This design was run with modified .lib files in place of the original ASAP7 PDK's. Gate delays, capacitances and power were changed (see the excerpt below), so these are not the results of the original ASAP7. The PDK's .lef, .gds and wire RC files are unchanged.

**src/rtl/rshift_rnd_sat_iq.sv**
```systemverilog
// rtl/rshift_rnd_sat_iq.sv - I/Q requantiser: programmable right shift, rounding, saturation
// Stage1 shifts and rounds at IN_W+1 bits; stage2 saturates to OUT_W and drives the output.
module rshift_rnd_sat_iq #(
  parameter int IN_W      = 17,
  parameter int OUT_W     = 13,
  parameter int SHIFT_MAX = 8,
  parameter int SH_W      = 4,
  parameter int CNT_W     = 16
) (
  input  logic                    clk,
  input  logic                    rst,
  input  logic [SH_W-1:0]         cfg_shift,
  input  logic [1:0]              cfg_rnd,
  input  logic                    sat_clr,
  input  logic signed [IN_W-1:0]  in_data_i,
  input  logic signed [IN_W-1:0]  in_data_q,
  input  logic                    in_valid,
  output logic                    in_ready,
  output logic signed [OUT_W-1:0] out_data_i,
  output logic signed [OUT_W-1:0] out_data_q,
  output logic                    out_ovf_i,
  output logic                    out_ovf_q,
  output logic                    out_valid,
  input  logic                    out_ready,
  output logic [CNT_W-1:0]        sat_cnt_i,
  output logic [CNT_W-1:0]        sat_cnt_q
);

  localparam logic [SH_W-1:0]         K_MAX = SH_W'(SHIFT_MAX);
  localparam logic signed [IN_W:0]    R_MAX = (IN_W+1)'((2 ** (OUT_W-1)) - 1);
  localparam logic signed [IN_W:0]    R_MIN = ~R_MAX;
  localparam logic signed [OUT_W-1:0] Y_MAX = {1'b0, {(OUT_W-1){1'b1}}};
  localparam logic signed [OUT_W-1:0] Y_MIN = {1'b1, {(OUT_W-1){1'b0}}};

  // h is the first discarded bit, t the OR of all bits below it
  function automatic logic signed [IN_W:0] requant(input logic signed [IN_W-1:0] x,
                                                   input logic [SH_W-1:0] k,
                                                   input logic [1:0] mode);
    logic signed [IN_W:0] q;
    logic h;
    logic t;
    logic inc;
    q = $signed({x[IN_W-1], x}) >>> k;
    h = 1'b0;
    t = 1'b0;
    for (int b = 0; b < SHIFT_MAX; b++) begin
      if (b + 1 == int'(k)) h = x[b];
      if (b + 1 < int'(k)) t = t | x[b];
    end
    case (mode)
      2'b01:   inc = h & (~x[IN_W-1] | t);
      2'b10:   inc = h & (t | q[0]);
      default: inc = 1'b0;
    endcase
    return q + $signed({{IN_W{1'b0}}, inc});
  endfunction

  // Packed result: {ovf, saturated value}
  function automatic logic [OUT_W:0] saturate(input logic signed [IN_W:0] r);
    if (r > R_MAX)      return {1'b1, Y_MAX};
    else if (r < R_MIN) return {1'b1, Y_MIN};
    else                return {1'b0, r[OUT_W-1:0]};
  endfunction

  logic                    adv;
  logic                    xfer;
  logic [SH_W-1:0]         k_eff;
  logic                    s1_valid_q;
  logic signed [IN_W:0]    s1_ri_q, s1_rq_q;
  logic signed [IN_W:0]    s1_ri_d, s1_rq_d;
  logic [OUT_W:0]          sat_i, sat_q;
  logic                    out_valid_q;
  logic signed [OUT_W-1:0] out_i_q, out_q_q;
  logic                    ovf_i_q, ovf_q_q;
  logic [CNT_W-1:0]        cnt_i_q, cnt_q_q, cnt_i_d, cnt_q_d;

  always_comb begin
    adv     = ~out_valid_q | out_ready;
    xfer    = out_valid_q & out_ready;
    k_eff   = (cfg_shift > K_MAX) ? K_MAX : cfg_shift;
    s1_ri_d = requant(in_data_i, k_eff, cfg_rnd);
    s1_rq_d = requant(in_data_q, k_eff, cfg_rnd);
    sat_i   = saturate(s1_ri_q);
    sat_q   = saturate(s1_rq_q);
    cnt_i_d = cnt_i_q;
    cnt_q_d = cnt_q_q;
    if (sat_clr) begin
      cnt_i_d = '0;
      cnt_q_d = '0;
    end else begin
      if (xfer && ovf_i_q && !(&cnt_i_q)) cnt_i_d = cnt_i_q + 1'b1;
      if (xfer && ovf_q_q && !(&cnt_q_q)) cnt_q_d = cnt_q_q + 1'b1;
    end
  end

  always_ff @(posedge clk) begin
    if (rst) begin
      s1_valid_q  <= 1'b0;
      s1_ri_q     <= '0;
      s1_rq_q     <= '0;
      out_valid_q <= 1'b0;
      out_i_q     <= '0;
      out_q_q     <= '0;
      ovf_i_q     <= 1'b0;
      ovf_q_q     <= 1'b0;
      cnt_i_q     <= '0;
      cnt_q_q     <= '0;
    end else begin
      if (adv) begin
        s1_valid_q  <= in_valid;
        s1_ri_q     <= s1_ri_d;
        s1_rq_q     <= s1_rq_d;
        out_valid_q <= s1_valid_q;
        // Empty output slots carry zero data
        out_i_q     <= s1_valid_q ? sat_i[OUT_W-1:0] : '0;
        out_q_q     <= s1_valid_q ? sat_q[OUT_W-1:0] : '0;
        ovf_i_q     <= s1_valid_q & sat_i[OUT_W];
        ovf_q_q     <= s1_valid_q & sat_q[OUT_W];
      end
      cnt_i_q <= cnt_i_d;
      cnt_q_q <= cnt_q_d;
    end
  end

  assign in_ready   = adv;
  assign out_valid  = out_valid_q;
  assign out_data_i = out_i_q;
  assign out_data_q = out_q_q;
  assign out_ovf_i  = ovf_i_q;
  assign out_ovf_q  = ovf_q_q;
  assign sat_cnt_i  = cnt_i_q;
  assign sat_cnt_q  = cnt_q_q;

endmodule

```
**config.mk**
```make
export PLATFORM = asap7
export DESIGN_NAME = rshift_rnd_sat_iq
export DESIGN_NICKNAME = d
export VERILOG_FILES = /design/src/rtl/rshift_rnd_sat_iq.sv
export SDC_FILE = /design/constraint.sdc
export NUM_CORES = 1
export LEC_CHECK = 0
export ABC_AREA = 1
export BC_NLDM_LIB_FILES = /design/modified/asap7sc7p5t_AO_RVT_FF_nldm_211120.lib /design/modified/asap7sc7p5t_INVBUF_RVT_FF_nldm_220122.lib /design/modified/asap7sc7p5t_OA_RVT_FF_nldm_211120.lib /design/modified/asap7sc7p5t_SIMPLE_RVT_FF_nldm_211120.lib /design/modified/asap7sc7p5t_SEQ_RVT_FF_nldm_220123.lib
export BUFFER_PORTS_ARGS = -buffer_cell BUFx4_ASAP7_75t_R
export CORE_ASPECT_RATIO = 1.1
export CORE_MARGIN = 2
export CORE_UTILIZATION = 45
export CORNER = BC
export CTS_CLUSTER_SIZE = 14
export DETAILED_ROUTE_END_ITERATION = 10
export GPL_TIMING_DRIVEN = 1
export PLACE_DENSITY = 0.66
export RECOVER_POWER = 50
export SETUP_SLACK_MARGIN = 50.0
export SYNTH_ARGS = -nofsm -noshare
export SYNTH_HDL_FRONTEND = slang
export SYNTH_SLANG_ARGS = --single-unit
```
**constraint.sdc**
```tcl
# times in ps, capacitances in fF
create_clock -name clk -period 290 [get_ports clk]
set_input_delay 43.5 -clock clk [delete_from_list [all_inputs] [get_ports clk]]
set_output_delay 43.5 -clock clk [all_outputs]
set_load 0.5 [all_outputs]
```
**asap7_excerpts/config.mk**
```make
# From asap7/config.mk (excerpt)
# The design's config.mk overrides what is set with ?=.
export DONT_USE_CELLS          = *x1p*_ASAP7* *xp*_ASAP7*
export DONT_USE_CELLS          += SDF* ICG*
export IO_PLACER_H             ?= M4
export IO_PLACER_V             ?= M5
export MIN_ROUTING_LAYER       ?= M2
export MIN_CLK_ROUTING_LAYER   ?= M4
export MAX_ROUTING_LAYER       ?= M7
```
**asap7_excerpts/tech.lef**
```lef
# From asap7/lef/asap7_tech_1x_201209.lef (excerpt)
LAYER M2
  TYPE ROUTING ;
  DIRECTION HORIZONTAL ;
  WIDTH 0.018 ;
  PITCH 0.045 0.036 ;
END M2
LAYER M3
  TYPE ROUTING ;
  DIRECTION VERTICAL ;
  PITCH 0.036 ;
  WIDTH 0.018 ;
END M3
LAYER M4
  TYPE ROUTING ;
  DIRECTION HORIZONTAL ;
  PITCH 0.048 ;
  WIDTH 0.024 ;
END M4
LAYER M5
  TYPE ROUTING ;
  DIRECTION VERTICAL ;
  PITCH 0.048 ;
  WIDTH 0.024 ;
END M5
LAYER M6
  TYPE ROUTING ;
  DIRECTION HORIZONTAL ;
  PITCH 0.064 ;
  WIDTH 0.032 ;
END M6
LAYER M7
  TYPE ROUTING ;
  DIRECTION VERTICAL ;
  PITCH 0.064 ;
  WIDTH 0.032 ;
  TYPE ROUTING ;
  DIRECTION VERTICAL ;
END M7
# From asap7/lef/asap7sc7p5t_28_R_1x_220121a.lef (excerpt)
SITE asap7sc7p5t
  CLASS CORE ;
  SIZE 0.054 BY 0.270 ;
END asap7sc7p5t
```
**asap7_excerpts/setRC.tcl**
```tcl
# From asap7/setRC.tcl (excerpt)
# kohm/um and fF/um, for estimates until the routed wires are extracted.
set_layer_rc -layer M2 -resistance 4.62311E-02 -capacitance 1.84542E-01
set_layer_rc -layer M3 -resistance 3.63251E-02 -capacitance 1.53955E-01
set_layer_rc -layer M4 -resistance 2.03083E-02 -capacitance 1.89434E-01
set_layer_rc -layer M5 -resistance 1.93005E-02 -capacitance 1.71593E-01
set_layer_rc -layer M6 -resistance 1.18619E-02 -capacitance 1.76146E-01
set_layer_rc -layer M7 -resistance 1.25311E-02 -capacitance 1.47030E-01
set_wire_rc -signal -resistance 3.23151E-02 -capacitance 1.73323E-01
set_wire_rc -clock -resistance 5.13971E-02 -capacitance 1.44549E-01
```
**asap7_excerpts/modified/cells.lib**
```liberty
/* modified .lib (not the original values) */
/* Excerpt of the modified library that the flow read. Cells: for some kinds of gate, the type with
   the most instances after synthesis of the first run. It also covers part of the worst setup path
   after synthesis of the first run. Delay tables are given for some arcs of that path, cut to the
   rows and columns near its slews and loads. Of an arc's conditions, only those that set its delay
   on the path are kept. The other tables are samples, cut to their first index points. Units and
   nominal conditions, the same in each file, are given once. Other cells, attributes and tables are
   omitted. */
/* /design/modified/asap7sc7p5t_AO_RVT_FF_nldm_211120.lib (modified) */
library (asap7sc7p5t_AO_RVT_FF_nldm_211120) {
  delay_model : table_lookup;
  capacitive_load_unit (1,ff);
  leakage_power_unit : "1pW";
  time_unit : "1ps";
  voltage_unit : "1V";
  nom_voltage : 0.77;
  lu_table_template (delay_template_7x7_x1) {
    variable_1 : input_net_transition;
    variable_2 : total_output_net_capacitance;
  }
  cell (AO21x1_ASAP7_75t_R) {
    area : 0.08748;
    leakage_power () {
      value : 82.0151;
    }
    pin (Y) {
      direction : output;
      function : "(A1 * A2) + (B)";
      timing () {
        related_pin : "A1";
        timing_sense : positive_unate;
        timing_type : combinational;
        cell_fall (delay_template_7x7_x1) {
          index_1 ("10, 20");
          index_2 ("0.72, 1.44, 2.88");
          values ( \
            "14.4896, 16.4977, 19.9826", \
            "17.1358, 19.1604, 22.6518" \
          );
        }
      }
    }
    pin (A1) {
      direction : input;
      capacitance : 0.77501;
    }
    pin (A2) {
      direction : input;
      capacitance : 0.792716;
    }
    pin (B) {
      direction : input;
      capacitance : 0.793079;
    }
  }
}
/* /design/modified/asap7sc7p5t_INVBUF_RVT_FF_nldm_220122.lib (modified) */
library (asap7sc7p5t_INVBUF_RVT_FF_nldm_211120) {
  lu_table_template (delay_template_7x7_x1) {
    variable_1 : input_net_transition;
    variable_2 : total_output_net_capacitance;
  }
  power_lut_template (power_template_7x7_x1) {
    variable_1 : input_transition_time;
    variable_2 : total_output_net_capacitance;
  }
  cell (BUFx2_ASAP7_75t_R) {
    area : 0.0729;
    leakage_power () {
      value : 95.6765;
    }
    pin (Y) {
      direction : output;
      function : "A";
      timing () {
        related_pin : "A";
        timing_sense : positive_unate;
        timing_type : combinational;
        cell_fall (delay_template_7x7_x1) {
          index_1 ("5, 10, 20");
          index_2 ("2.88, 5.76, 11.52");
          values ( \
            "14.045, 17.4789, 23.7267", \
            "15.5206, 18.9282, 25.1741", \
            "18.3415, 21.7515, 27.9594" \
          );
        }
      }
    }
    pin (A) {
      direction : input;
      capacitance : 0.773236;
    }
  }
  cell (INVx1_ASAP7_75t_R) {
    area : 0.04374;
    leakage_power () {
      value : 57.0784;
    }
    pin (Y) {
      direction : output;
      function : "!A";
      internal_power () {
        related_pin : "A";
        rise_power (power_template_7x7_x1) {
          index_1 ("5, 10, 20");
          index_2 ("0.72, 1.44, 2.88");
          values ( \
            "0.221682, 0.228312, 0.233752", \
            "0.213442, 0.217432, 0.22147", \
            "0.21632, 0.217879, 0.21918" \
          );
        }
      }
    }
    pin (A) {
      direction : input;
      capacitance : 0.840971;
    }
  }
  cell (INVx4_ASAP7_75t_R) {
    area : 0.08748;
    pin (Y) {
      direction : output;
      function : "!A";
      timing () {
        related_pin : "A";
        timing_sense : negative_unate;
        timing_type : combinational;
        cell_fall (delay_template_7x7_x1) {
          index_1 ("20, 40");
          index_2 ("11.52, 23.04");
          values ( \
            "8.71074, 12.9488", \
            "11.2906, 16.6004" \
          );
        }
      }
    }
    pin (A) {
      direction : input;
      capacitance : 3.18976;
    }
  }
}
/* /design/modified/asap7sc7p5t_OA_RVT_FF_nldm_211120.lib (modified) */
library (asap7sc7p5t_OA_RVT_FF_nldm_211120) {
  lu_table_template (delay_template_7x7_x1) {
    variable_1 : input_net_transition;
    variable_2 : total_output_net_capacitance;
  }
  cell (OAI21x1_ASAP7_75t_R) {
    area : 0.11664;
    leakage_power () {
      value : 145.604;
    }
    pin (Y) {
      direction : output;
      function : "(!A1 * !A2) + (!B)";
      timing () {
        related_pin : "A1";
        timing_sense : negative_unate;
        timing_type : combinational;
        cell_rise (delay_template_7x7_x1) {
          index_1 ("5, 10");
          index_2 ("0.72, 1.44, 2.88");
          values ( \
            "7.39538, 9.25384, 12.8496", \
            "8.85563, 10.6849, 14.2917" \
          );
        }
      }
    }
    pin (A1) {
      direction : input;
      capacitance : 1.68533;
    }
    pin (A2) {
      direction : input;
      capacitance : 1.46733;
    }
    pin (B) {
      direction : input;
      capacitance : 1.87529;
    }
  }
}
/* /design/modified/asap7sc7p5t_SIMPLE_RVT_FF_nldm_211120.lib (modified) */
library (asap7sc7p5t_SIMPLE_RVT_FF_nldm_250407) {
  lu_table_template (delay_template_7x7) {
    variable_1 : input_net_transition;
    variable_2 : total_output_net_capacitance;
  }
  power_lut_template (power_template_7x7) {
    variable_1 : input_transition_time;
    variable_2 : total_output_net_capacitance;
  }
  cell (AND3x1_ASAP7_75t_R) {
    area : 0.08748;
    cell_leakage_power : 87.0511;
    leakage_power () {
      value : 87.0511;
    }
    pin (Y) {
      direction : output;
      function : "(A * B * C)";
      timing () {
        related_pin : "A";
        timing_sense : positive_unate;
        timing_type : combinational;
        cell_rise (delay_template_7x7) {
          index_1 ("5, 10, 20");
          index_2 ("0.72, 1.44");
          values ( \
            "14.2706, 16.59", \
            "15.4083, 17.7147", \
            "17.6635, 19.982" \
          );
        }
      }
    }
    pin (A) {
      direction : input;
      capacitance : 0.842785;
    }
    pin (B) {
      direction : input;
      capacitance : 0.790057;
    }
    pin (C) {
      direction : input;
      capacitance : 0.832588;
    }
  }
  cell (NAND2x1_ASAP7_75t_R) {
    area : 0.08748;
    cell_leakage_power : 119.027;
    leakage_power () {
      value : 119.027;
    }
    pin (Y) {
      direction : output;
      function : "(!A) + (!B)";
      internal_power () {
        related_pin : "B";
        rise_power (power_template_7x7) {
          index_1 ("5, 10");
          index_2 ("0.72, 1.44");
          values ( \
            "0.349639, 0.382269", \
            "0.318892, 0.347201" \
          );
        }
      }
    }
    pin (A) {
      direction : input;
      capacitance : 1.26241;
    }
    pin (B) {
      direction : input;
      capacitance : 1.26424;
    }
  }
  cell (NAND3x1_ASAP7_75t_R) {
    area : 0.16038;
    pin (Y) {
      direction : output;
      function : "(!A) + (!B) + (!C)";
      timing () {
        related_pin : "B";
        timing_sense : negative_unate;
        timing_type : combinational;
        cell_rise (delay_template_7x7) {
          index_1 ("10, 20");
          index_2 ("2.88, 5.76, 11.52");
          values ( \
            "10.9685, 16.0185, 25.9695", \
            "13.1394, 18.2094, 28.2095" \
          );
        }
      }
    }
    pin (A) {
      direction : input;
      capacitance : 1.6622;
    }
    pin (B) {
      direction : input;
      capacitance : 1.61689;
    }
    pin (C) {
      direction : input;
      capacitance : 1.56009;
    }
  }
  cell (NOR2x1_ASAP7_75t_R) {
    area : 0.08748;
    cell_leakage_power : 44.038;
    leakage_power () {
      value : 44.038;
    }
    pin (Y) {
      direction : output;
      function : "(!A * !B)";
      timing () {
        related_pin : "A";
        timing_sense : negative_unate;
        timing_type : combinational;
        cell_rise (delay_template_7x7) {
          index_1 ("5, 10, 20");
          index_2 ("0.72, 1.44, 2.88");
          values ( \
            "5.83477, 7.45926, 10.6366", \
            "6.88282, 8.55916, 11.7524", \
            "8.23304, 10.2317, 13.7799" \
          );
        }
      }
    }
    pin (A) {
      direction : input;
      capacitance : 1.48164;
    }
    pin (B) {
      direction : input;
      capacitance : 1.5017;
    }
  }
  cell (OR2x2_ASAP7_75t_R) {
    area : 0.08748;
    pin (Y) {
      direction : output;
      function : "(A) + (B)";
      timing () {
        related_pin : "B";
        timing_sense : positive_unate;
        timing_type : combinational;
        cell_fall (delay_template_7x7) {
          index_1 ("5, 10");
          index_2 ("2.88, 5.76");
          values ( \
            "12.137, 14.8032", \
            "13.1087, 15.7735" \
          );
        }
      }
    }
    pin (A) {
      direction : input;
      capacitance : 0.792284;
    }
    pin (B) {
      direction : input;
      capacitance : 0.789418;
    }
  }
  cell (OR4x1_ASAP7_75t_R) {
    area : 0.10206;
    cell_leakage_power : 62.144;
    leakage_power () {
      value : 62.144;
    }
    pin (Y) {
      direction : output;
      function : "(A) + (B) + (C) + (D)";
    }
    pin (A) {
      direction : input;
      capacitance : 0.906563;
    }
    pin (B) {
      direction : input;
      capacitance : 0.84683;
    }
    pin (C) {
      direction : input;
      capacitance : 0.845021;
    }
    pin (D) {
      direction : input;
      capacitance : 0.870011;
    }
  }
  cell (XOR2x1_ASAP7_75t_R) {
    area : 0.17496;
    pin (Y) {
      direction : output;
      function : "(A * !B) + (!A * B)";
      timing () {
        related_pin : "A";
        timing_sense : positive_unate;
        timing_type : combinational;
        when : "!B";
        cell_fall (delay_template_7x7) {
          index_1 ("10, 20");
          index_2 ("0.72, 1.44");
          values ( \
            "14.1468, 15.3181", \
            "15.9738, 17.1387" \
          );
        }
      }
    }
    pin (A) {
      direction : input;
      capacitance : 2.10856;
    }
    pin (B) {
      direction : input;
      capacitance : 2.10418;
    }
  }
  cell (XOR2x2_ASAP7_75t_R) {
    area : 0.16038;
    cell_leakage_power : 176.646;
    leakage_power () {
      value : 176.646;
    }
    pin (Y) {
      direction : output;
      function : "(A * !B) + (!A * B)";
    }
    pin (A) {
      direction : input;
      capacitance : 1.23482;
    }
    pin (B) {
      direction : input;
      capacitance : 1.34136;
    }
  }
}
/* /design/modified/asap7sc7p5t_SEQ_RVT_FF_nldm_220123.lib (modified) */
library (asap7sc7p5t_SEQ_RVT_FF_nldm_220123) {
  lu_table_template (delay_template_7x7) {
    variable_1 : input_net_transition;
    variable_2 : total_output_net_capacitance;
  }
  power_lut_template (passive_power_template_7x1) {
    variable_1 : input_transition_time;
  }
  cell (DFFHQNx1_ASAP7_75t_R) {
    area : 0.2916;
    leakage_power () {
      value : 194.4;
    }
    pin (QN) {
      direction : output;
      function : "IQN";
      timing () {
        related_pin : "CLK";
        timing_sense : non_unate;
        timing_type : rising_edge;
        cell_rise (delay_template_7x7) {
          index_1 ("5, 10, 20");
          index_2 ("0.72, 1.44, 2.88");
          values ( \
            "21.6031, 23.7352, 27.2211", \
            "22.6098, 24.7164, 28.2062", \
            "24.2507, 26.384, 29.8692" \
          );
        }
      }
    }
    pin (CLK) {
      direction : input;
      capacitance : 0.657733;
      internal_power () {
        when : "(!D * !QN)";
        fall_power (passive_power_template_7x1) {
          index_1 ("5, 10");
          values ( \
            "1.24089, 1.23088" \
          );
        }
      }
    }
    pin (D) {
      direction : input;
      capacitance : 0.782901;
    }
    ff (IQN,IQNN) {
      clocked_on : "CLK";
      next_state : "!D";
    }
  }
}
```
The following results are with the modified .lib, not the original.
-- Use of the excerpt's cells after synthesis of the first run
- cells by type (cell type ; count ; area of all instances (sq um)):
    NAND2x1 ; 256 ; 22.395
    INVx1 ; 198 ; 8.661
    NAND3x1 ; 178 ; 28.548
    DFFHQNx1 ; 96 ; 27.994
    AO21x1 ; 96 ; 8.398
    OR4x1 ; 36 ; 3.674
    BUFx2 ; 34 ; 2.479
    NOR2x1 ; 31 ; 2.712
    OAI21x1 ; 13 ; 1.516
    XOR2x2 ; 12 ; 1.925
    AND3x1 ; 12 ; 1.050
    OR2x2 ; 12 ; 1.050
    XOR2x1 ; 7 ; 1.225
    INVx4 ; 2 ; 0.175
    other types (21) ; 131 ; 16.607
    all cells ; 1114 ; 128.406

-- Slew, load and delay along the worst setup path after synthesis of the first run
OpenSTA, ideal clock, no wires.
- path kind: input to register
- arrival at the input port: 43.5 ps
- arc by arc (cell type ; arc ; edge in and out ; input transition (ps) ; output load (fF) ; arc delay (ps) ; arrival at the output (ps)):
    BUFx2 ; A to Y ; fall to fall ; 0.0 ; 8.25 ; 18.7 ; 62.2
    NAND2x2 ; A to Y ; fall to rise ; 20.9 ; 16.54 ; 21.8 ; 84.0
    INVx4 ; A to Y ; rise to fall ; 36.2 ; 14.35 ; 12.1 ; 96.1
    BUFx12f ; A to Y ; fall to fall ; 15.6 ; 18.80 ; 17.2 ; 113.3
    NAND3x1 ; B to Y ; fall to rise ; 11.8 ; 3.31 ; 12.1 ; 125.4
    NAND3x1 ; A to Y ; rise to fall ; 19.8 ; 1.22 ; 6.1 ; 131.5
    NAND2x1 ; A to Y ; fall to rise ; 8.8 ; 7.03 ; 16.9 ; 148.4
    NAND2x1 ; B to Y ; rise to fall ; 30.4 ; 1.58 ; 7.5 ; 155.9
    OR2x2 ; B to Y ; fall to fall ; 9.9 ; 5.71 ; 15.7 ; 171.6
    INVx2 ; A to Y ; fall to rise ; 11.9 ; 2.82 ; 5.5 ; 177.1
    NAND2x1 ; A to Y ; rise to fall ; 6.8 ; 3.56 ; 7.7 ; 184.8
    XOR2x1 ; A to Y ; fall to fall ; 13.3 ; 0.76 ; 14.8 ; 199.6
    AO21x1 ; A1 to Y ; fall to fall ; 11.5 ; 0.84 ; 15.2 ; 214.8
    INVx1 ; A to Y ; fall to rise ; 7.5 ; 0.78 ; 3.7 ; 218.5
- arrival: 218.5 ps
- data required time: 280.5 ps
- slack: 62.0 ps

The following results are with the modified .lib, not the original.
==> flow_summary.json, run 1 <==
{
  "grt_use_m2_pct": 16.7,
  "critical-path-max-stage-delay_ps": 30,
  "clk_pin_slew_ps": 20,
  "dp_cells": 1316,
  "hpwl_um": 2040,
  "cts_root_buf": "BUFx4",
  "ys_seq_area_share_pct": 21.8,
  "period_needed_ps": 220,
  "netlist.area_leader.share_pct": 22.2,
  "grtUsageTotal_pct": 6.84,
  "io_pins": 107,
  "numPortBuffers": 106,
  "vdd_drop_max_uv": 6060,
  "num_vias": 8717,
  "synth.most_common_cell": "NAND2x1",
  "ys_async_sr_fraction_pct": 0,
  "synth_top_cell_by_area": "NAND3x1",
  "synthAdderAreaFrac_pct": 0,
  "coreArea_um2": 281,
  "grt_pass1_wl_um": 4070,
  "syn_to_final_growth_pct": 10.4,
  "grt_setup_unrepaired": "no",
  "power.leakage_nw": 126,
  "setup_viol": 0,
  "synth_cell_types": 35,
  "synth_simple_gate_area_share_pct": 51.3,
  "cts_max_level": 3,
  "synthesis.area_um2": 128,
  "cts_num_sinks": 96,
  "die_h_um": 21.7,
  "tns_ps": 0,
  "start_util_pct": 45.6,
  "status": "completed",
  "path_cells": "BUFx4 > BUFx6f > NAND3x1 > NAND3x2 > NAND3x1 > NAND3x2 > NAND2x1 > NAND2x2 > NAND3x2 > INVx3 > NAND3x1 > XOR2x2 > AOI21x1",
  "synth_commonest_cells": "NAND2x1 (256), INVx1 (198), NAND3x1 (178)",
  "syn_inst": 1114,
  "drt_iter0_markers": 159,
  "m4_usage_pct": 1.87,
  "seqCellArea_um2": 28.0,
  "ys_top_cells_by_area": "NAND3x1 (22%), DFFHQNx1 (22%), NAND2x1 (17%)",
  "die_w_um": 20.1,
  "hold_violations": 0,
  "drive_above_1_share_pct": 17.4,
  "arrival_ps": 256,
  "r2r_start": "sat_cnt_q[1]",
  "dieArea_um2": 437,
  "postCtsHoldBufs": 0,
  "holdWs_ps": 24.3,
  "gp_congestion": 0.538,
  "synthXorXnorAreaFrac_pct": 2.84,
  "startpoint": "cfg_shift[0]",
  "slew_violations": 0,
  "fin_skew_ps": 3.65,
  "worstSetupPathType": "in -> reg",
  "finalCritPeriodShare_pct": 75.9,
  "synth_comb_area_leader": "simple AND/OR/NAND/NOR gates",
  "avgViaCountPerCell": 6.55,
  "syn_area_per_cell_um2": 0.115,
  "cts_made_buffers": 9,
  "clock_path_buffers": 2,
  "synthFlopType": "DFFHQNx1",
  "row_count": 65,
  "layoutNonFillerInstCount": 1330,
  "cp.required_ps": 326,
  "clk_latency_ps": 46,
  "worst_setup_path_end_kind": "flop",
  "tightest_slew_ps": 104,
  "grt_max_degree": 67,
  "drtAntennaViolNets": 0,
  "fmax_mhz": 4540,
  "total_power_mw": 1.86,
  "synth_nets": 1159,
  "multiInputGateArea_um2": 86.4,
  "final_nets": 1242,
  "synth_compound_area_share_pct": 13.1,
  "critPathLaunchType": "input pin",
  "yosys_register_bits": 96,
  "min_from": "in_valid",
  "wl_per_cell_um": 1.88,
  "fin_ws_ps": 69.9,
  "cts.repair.resized": 0,
  "p_per_area_nw_per_um2": 13100,
  "maxCapViolations": 0,
  "num_antenna_cells": 0,
  "cp_max_fo": 33,
  "use_m3_pct": 13.3,
  "postCtsSetupBuffers": 0,
  "drcViolationCount": 0,
  "dr.pass1.iters": 3,
  "critPathSlowestCell": "NAND3x1",
  "drt_wl_total_um": 2500,
  "dp_slack_ps": 27.8,
  "yosys_warnings": 1,
  "hp-class": "in -> reg",
  "relSlewSlack_pct": 67.5,
  "grt_pass1_vias": 8244,
  "fill_cells": 1510,
  "busiest_layer": "M2",
  "overflow": 0,
  "cts_tree": "done"
}
## routing by layer
layer	part of all wire (%)	vias to the layer above	wire [µm]
M3	47	304	1190
M1	-	3728	-
M5	1.2	0	31
M6	0	0	0
M7	0	-	0
M4	7.6	28	190
M2	44	4657	1100
## metrics by stage
| step | instance area [µm²] | util, % |
|---|---|---|
| 2_1_floorplan | 128 | - |
| 3_3_place_gp | 140 | 49.8 |
| 3_5_place_dp | 140 | 49.8 |
| 4_1_cts | 142 | 50.4 |
| 5_1_grt | 142 | 50.4 |
| 6_report | 142 | 50.4 |
## cell families after synthesis
family          Yosys count
compound gates          168
xor+xnor                 22
flops                    96
buf+inv                 259
simple gates            569
## worst paths after layout
path	slack [ps]	cells past startpoint	endpoint
max	70	13	s1_rq_q[6]
min	24	4	s1_valid_q
max reg2reg	90	10	sat_cnt_q[0]
min reg2reg	26	1	sat_cnt_q[15]
## cell usage in the layout (no fill, tap or decap), types with 3 or more instances in the layout
| cell type | netlist | layout |
|---|---|---|
| DFFHQNx1 | 96 | 96 |
| XOR2x2 | 12 | 12 |
| NAND2x1 | 256 | 256 |
| NOR2x1 | 31 | 30 |
| AO21x1 | 96 | 96 |
| INVx1 | 198 | 198 |
| AND2x2 | 6 | 6 |
| NAND3x2 | 8 | 8 |
| INVx2 | 4 | 4 |
| OR2x2 | 12 | 12 |
| OA211x2 | 3 | 3 |
| BUFx6f | 9 | 6 |
| XOR2x1 | 7 | 7 |
| OR4x1 | 36 | 36 |
| OR5x1 | 12 | 12 |
| OA21x2 | 8 | 8 |
| BUFx2 | 34 | 3 |
| BUFx3 | 9 | 14 |
| OR3x1 | 7 | 7 |
| OAI21x1 | 13 | 13 |
| AOI21x1 | 44 | 44 |
| AND3x1 | 12 | 12 |
| BUFx4 | 0 | 115 |
| NAND3x1 | 178 | 178 |
| NAND2x2 | 8 | 8 |
## layout make-up
class | instances | area share, %
Clock buffer | 14 | 1.09
Inverter | 205 | 6.45
Multi-Input combinational cell | 759 | 60.9
Sequential cell | 96 | 19.7
Tap cell | 130 | 2.67
Timing Repair Buffer | 126 | 9.11
## where the power goes
group | switching (mW) | total [mW] | internal, mW
clock network | 0.185 | 0.385 | 0.200
registers | 0.0159 | 0.915 | 0.899
logic | 0.317 | 0.559 | 0.241
## state kept, by name, summed over array words and instances (netlist names)
signal      flops
out_data_q     13
s1_valid_q      1
out_ovf_i       1
s1_ri_q        17
s1_rq_q        17
sat_cnt_q      16
out_data_i     13
sat_cnt_i      16
out_valid       1
out_ovf_q       1
## critical path: cells and delay by family
| kind | cells | cell delay (ps) |
|---|---|---|
| compound gates | 1 | 8 |
| xor+xnor | 1 | 19 |
| simple gates | 8 | 102 |
| buf+inv | 3 | 53 |
Power figures use the tool's default switching activity.
==> run 2, diff against run 1 <==
- PLACE_DENSITY: 0.66 -> 0.68
- clock period: 290 -> 189 ps (I/O delays scaled with it)
The following results are with the modified .lib, not the original.
==> run 2 against run 1 <==
Critical path depth fell by 5. Sequential power up 53%. Wire length rose by 10%. First-iteration DRC count decreased by 22%. Die area stayed put. Cell area increased by 18%. Global-route usage rose by 0.63 points. Critical path type is now reg -> reg. Critical endpoint is now sat_cnt_q[7]. Via count rose by 11%. Sequential share of layout area down 3.0 points.
==> flow_summary.json, run 2 (synthesis results as in run 1) <==
{
  "grtUsageTotal_pct": 7.47,
  "final_common_cell": "NAND2x1",
  "drt_wl_total_um": 2760,
  "cts_root_buf": "BUFx4",
  "die_h_um": 21.7,
  "grt_pass1_vias": 9121,
  "worst_setup_path_end_kind": "flop",
  "final_core_util_pct": 59.6,
  "numPortBuffers": 106,
  "whs_path_depth": 4,
  "fmax_mhz": 5800,
  "p_per_area_nw_per_um2": 18800,
  "drt_iter0_markers": 124,
  "p_sw_mw": 0.937,
  "avgViaCountPerCell": 6.45,
  "dieArea_um2": 437,
  "r2r_cells": 8,
  "period_needed_ps": 172,
  "cts_num_sinks": 96,
  "swShare_pct": 29.7,
  "maxCapViolations": 0,
  "drtAntennaViolNets": 0,
  "drive_above_1_share_pct": 34.7,
  "dp_cells": 1419,
  "tns_ps": 0,
  "hp-class": "in -> reg",
  "total_power_mw": 3.15,
  "io_pins": 107,
  "overflow": 0,
  "final_nets": 1413,
  "coreArea_um2": 281,
  "drcViolationCount": 0,
  "critPathLaunchType": "flop",
  "power.leakage_nw": 163,
  "clock_path_buffers": 2,
  "arrival_ps": 215,
  "num_antenna_cells": 0,
  "startpoint": "sat_cnt_q[1]",
  "slew_violations": 0,
  "grt_setup_unrepaired": "yes",
  "min_from": "in_valid",
  "placed_area_um2": 152,
  "holdWs_ps": 6.20,
  "finalCritPeriodShare_pct": 91.2,
  "fin_skew_ps": 4.57,
  "postCtsHoldBufs": 0,
  "status": "completed",
  "hpwl_um": 2170,
  "cp.required_ps": 231,
  "start_util_pct": 45.6,
  "cts_max_level": 3,
  "clk_latency_ps": 49,
  "num_vias": 9688,
  "wl_per_cell_um": 1.83,
  "cts_tree": "done",
  "grt_pass1_wl_um": 4430,
  "gp_congestion": 0.550,
  "grt_max_degree": 47,
  "syn_to_final_growth_pct": 30.7,
  "cp_max_fo": 5,
  "top_regs": "s1_ri_q: 17 flops, s1_rq_q: 17 flops",
  "hold_violations": 0,
  "relSlewSlack_pct": 77.1,
  "seqPwrFrac_pct": 44.5,
  "vdd_drop_max_uv": 10700,
  "setup_viol": 0,
  "final_cell_mix": "NAND2x1 (210), INVx1 (177), NAND3x1 (158)",
  "tightest_slew_ps": 73.3,
  "die_w_um": 20.1,
  "power_frac_comb_pct": 36.2,
  "dr.pass1.iters": 6,
  "r2r_start": "sat_cnt_q[1]",
  "finalInstanceArea_um2": 168,
  "clk_pin_slew_ps": 25,
  "internal-power_mw": 2.21,
  "row_count": 65,
  "layoutNonFillerInstCount": 1503,
  "fin_ws_ps": 16.7,
  "worstSetupPathType": "reg -> reg",
  "dp_slack_ps": -28.4,
  "cts_made_buffers": 9,
  "clockPowerShare_pct": 19.3
}
==> run 2: critical path: stages, from the launching register on <==
cell	delay (ps)
DFFHQNx2	30
OR4x1	21
OR4x1	18
OR4x1	19
OR4x1	22
NAND2x2	11
BUFx6f	16
AND2x4	13
OA21x2	14
==> run 2: path summary, 6_finish.rpt <==
kind / slack [ps] / to
hold reg to reg: 26 / sat_cnt_q[15]
setup / recovery: 17 / sat_cnt_q[7]
setup reg to reg: 17 / sat_cnt_q[7]
hold / removal: 6 / s1_valid_q
==> run 2: layout make-up <==
cell class,count,area (µm²)
sequential,96,28.1
timing repair inverter,2,0.146
timing repair buffer,294,32.1
multi-input combinational,760,92.2
fill,1434,114
clock inverter,6,0.831
inverter,205,9.68
clock buffer,10,1.09
tap,130,3.79
==> run 2: power groups by stage <==
stage	sequential [mW]	combinational, mW	clock, mW
CTS	1.40	1.12	0.620
detailed placement	1.45	1.01	0
floorplan	1.45	0.749	0
global placement	1.45	1.01	0
finish	1.40	1.14	0.608
global route	1.40	1.18	0.642
==> run 2: per-layer routing <==
metal	track usage [%]	part of all wire [%]	wire length, µm
M2	16.9	40	1100
M3	15.6	50	1390
M4	2.22	8.6	236
M5	1.24	1.2	33
M6	0	0	0
M7	0	0	0
==> run 2: timing repair <==
item	CTS	global route
pin swaps	85	50
gates cloned	8	0
setup endpoints to repair	73	84
gates resized for setup	104	45
setup buffers	39	21
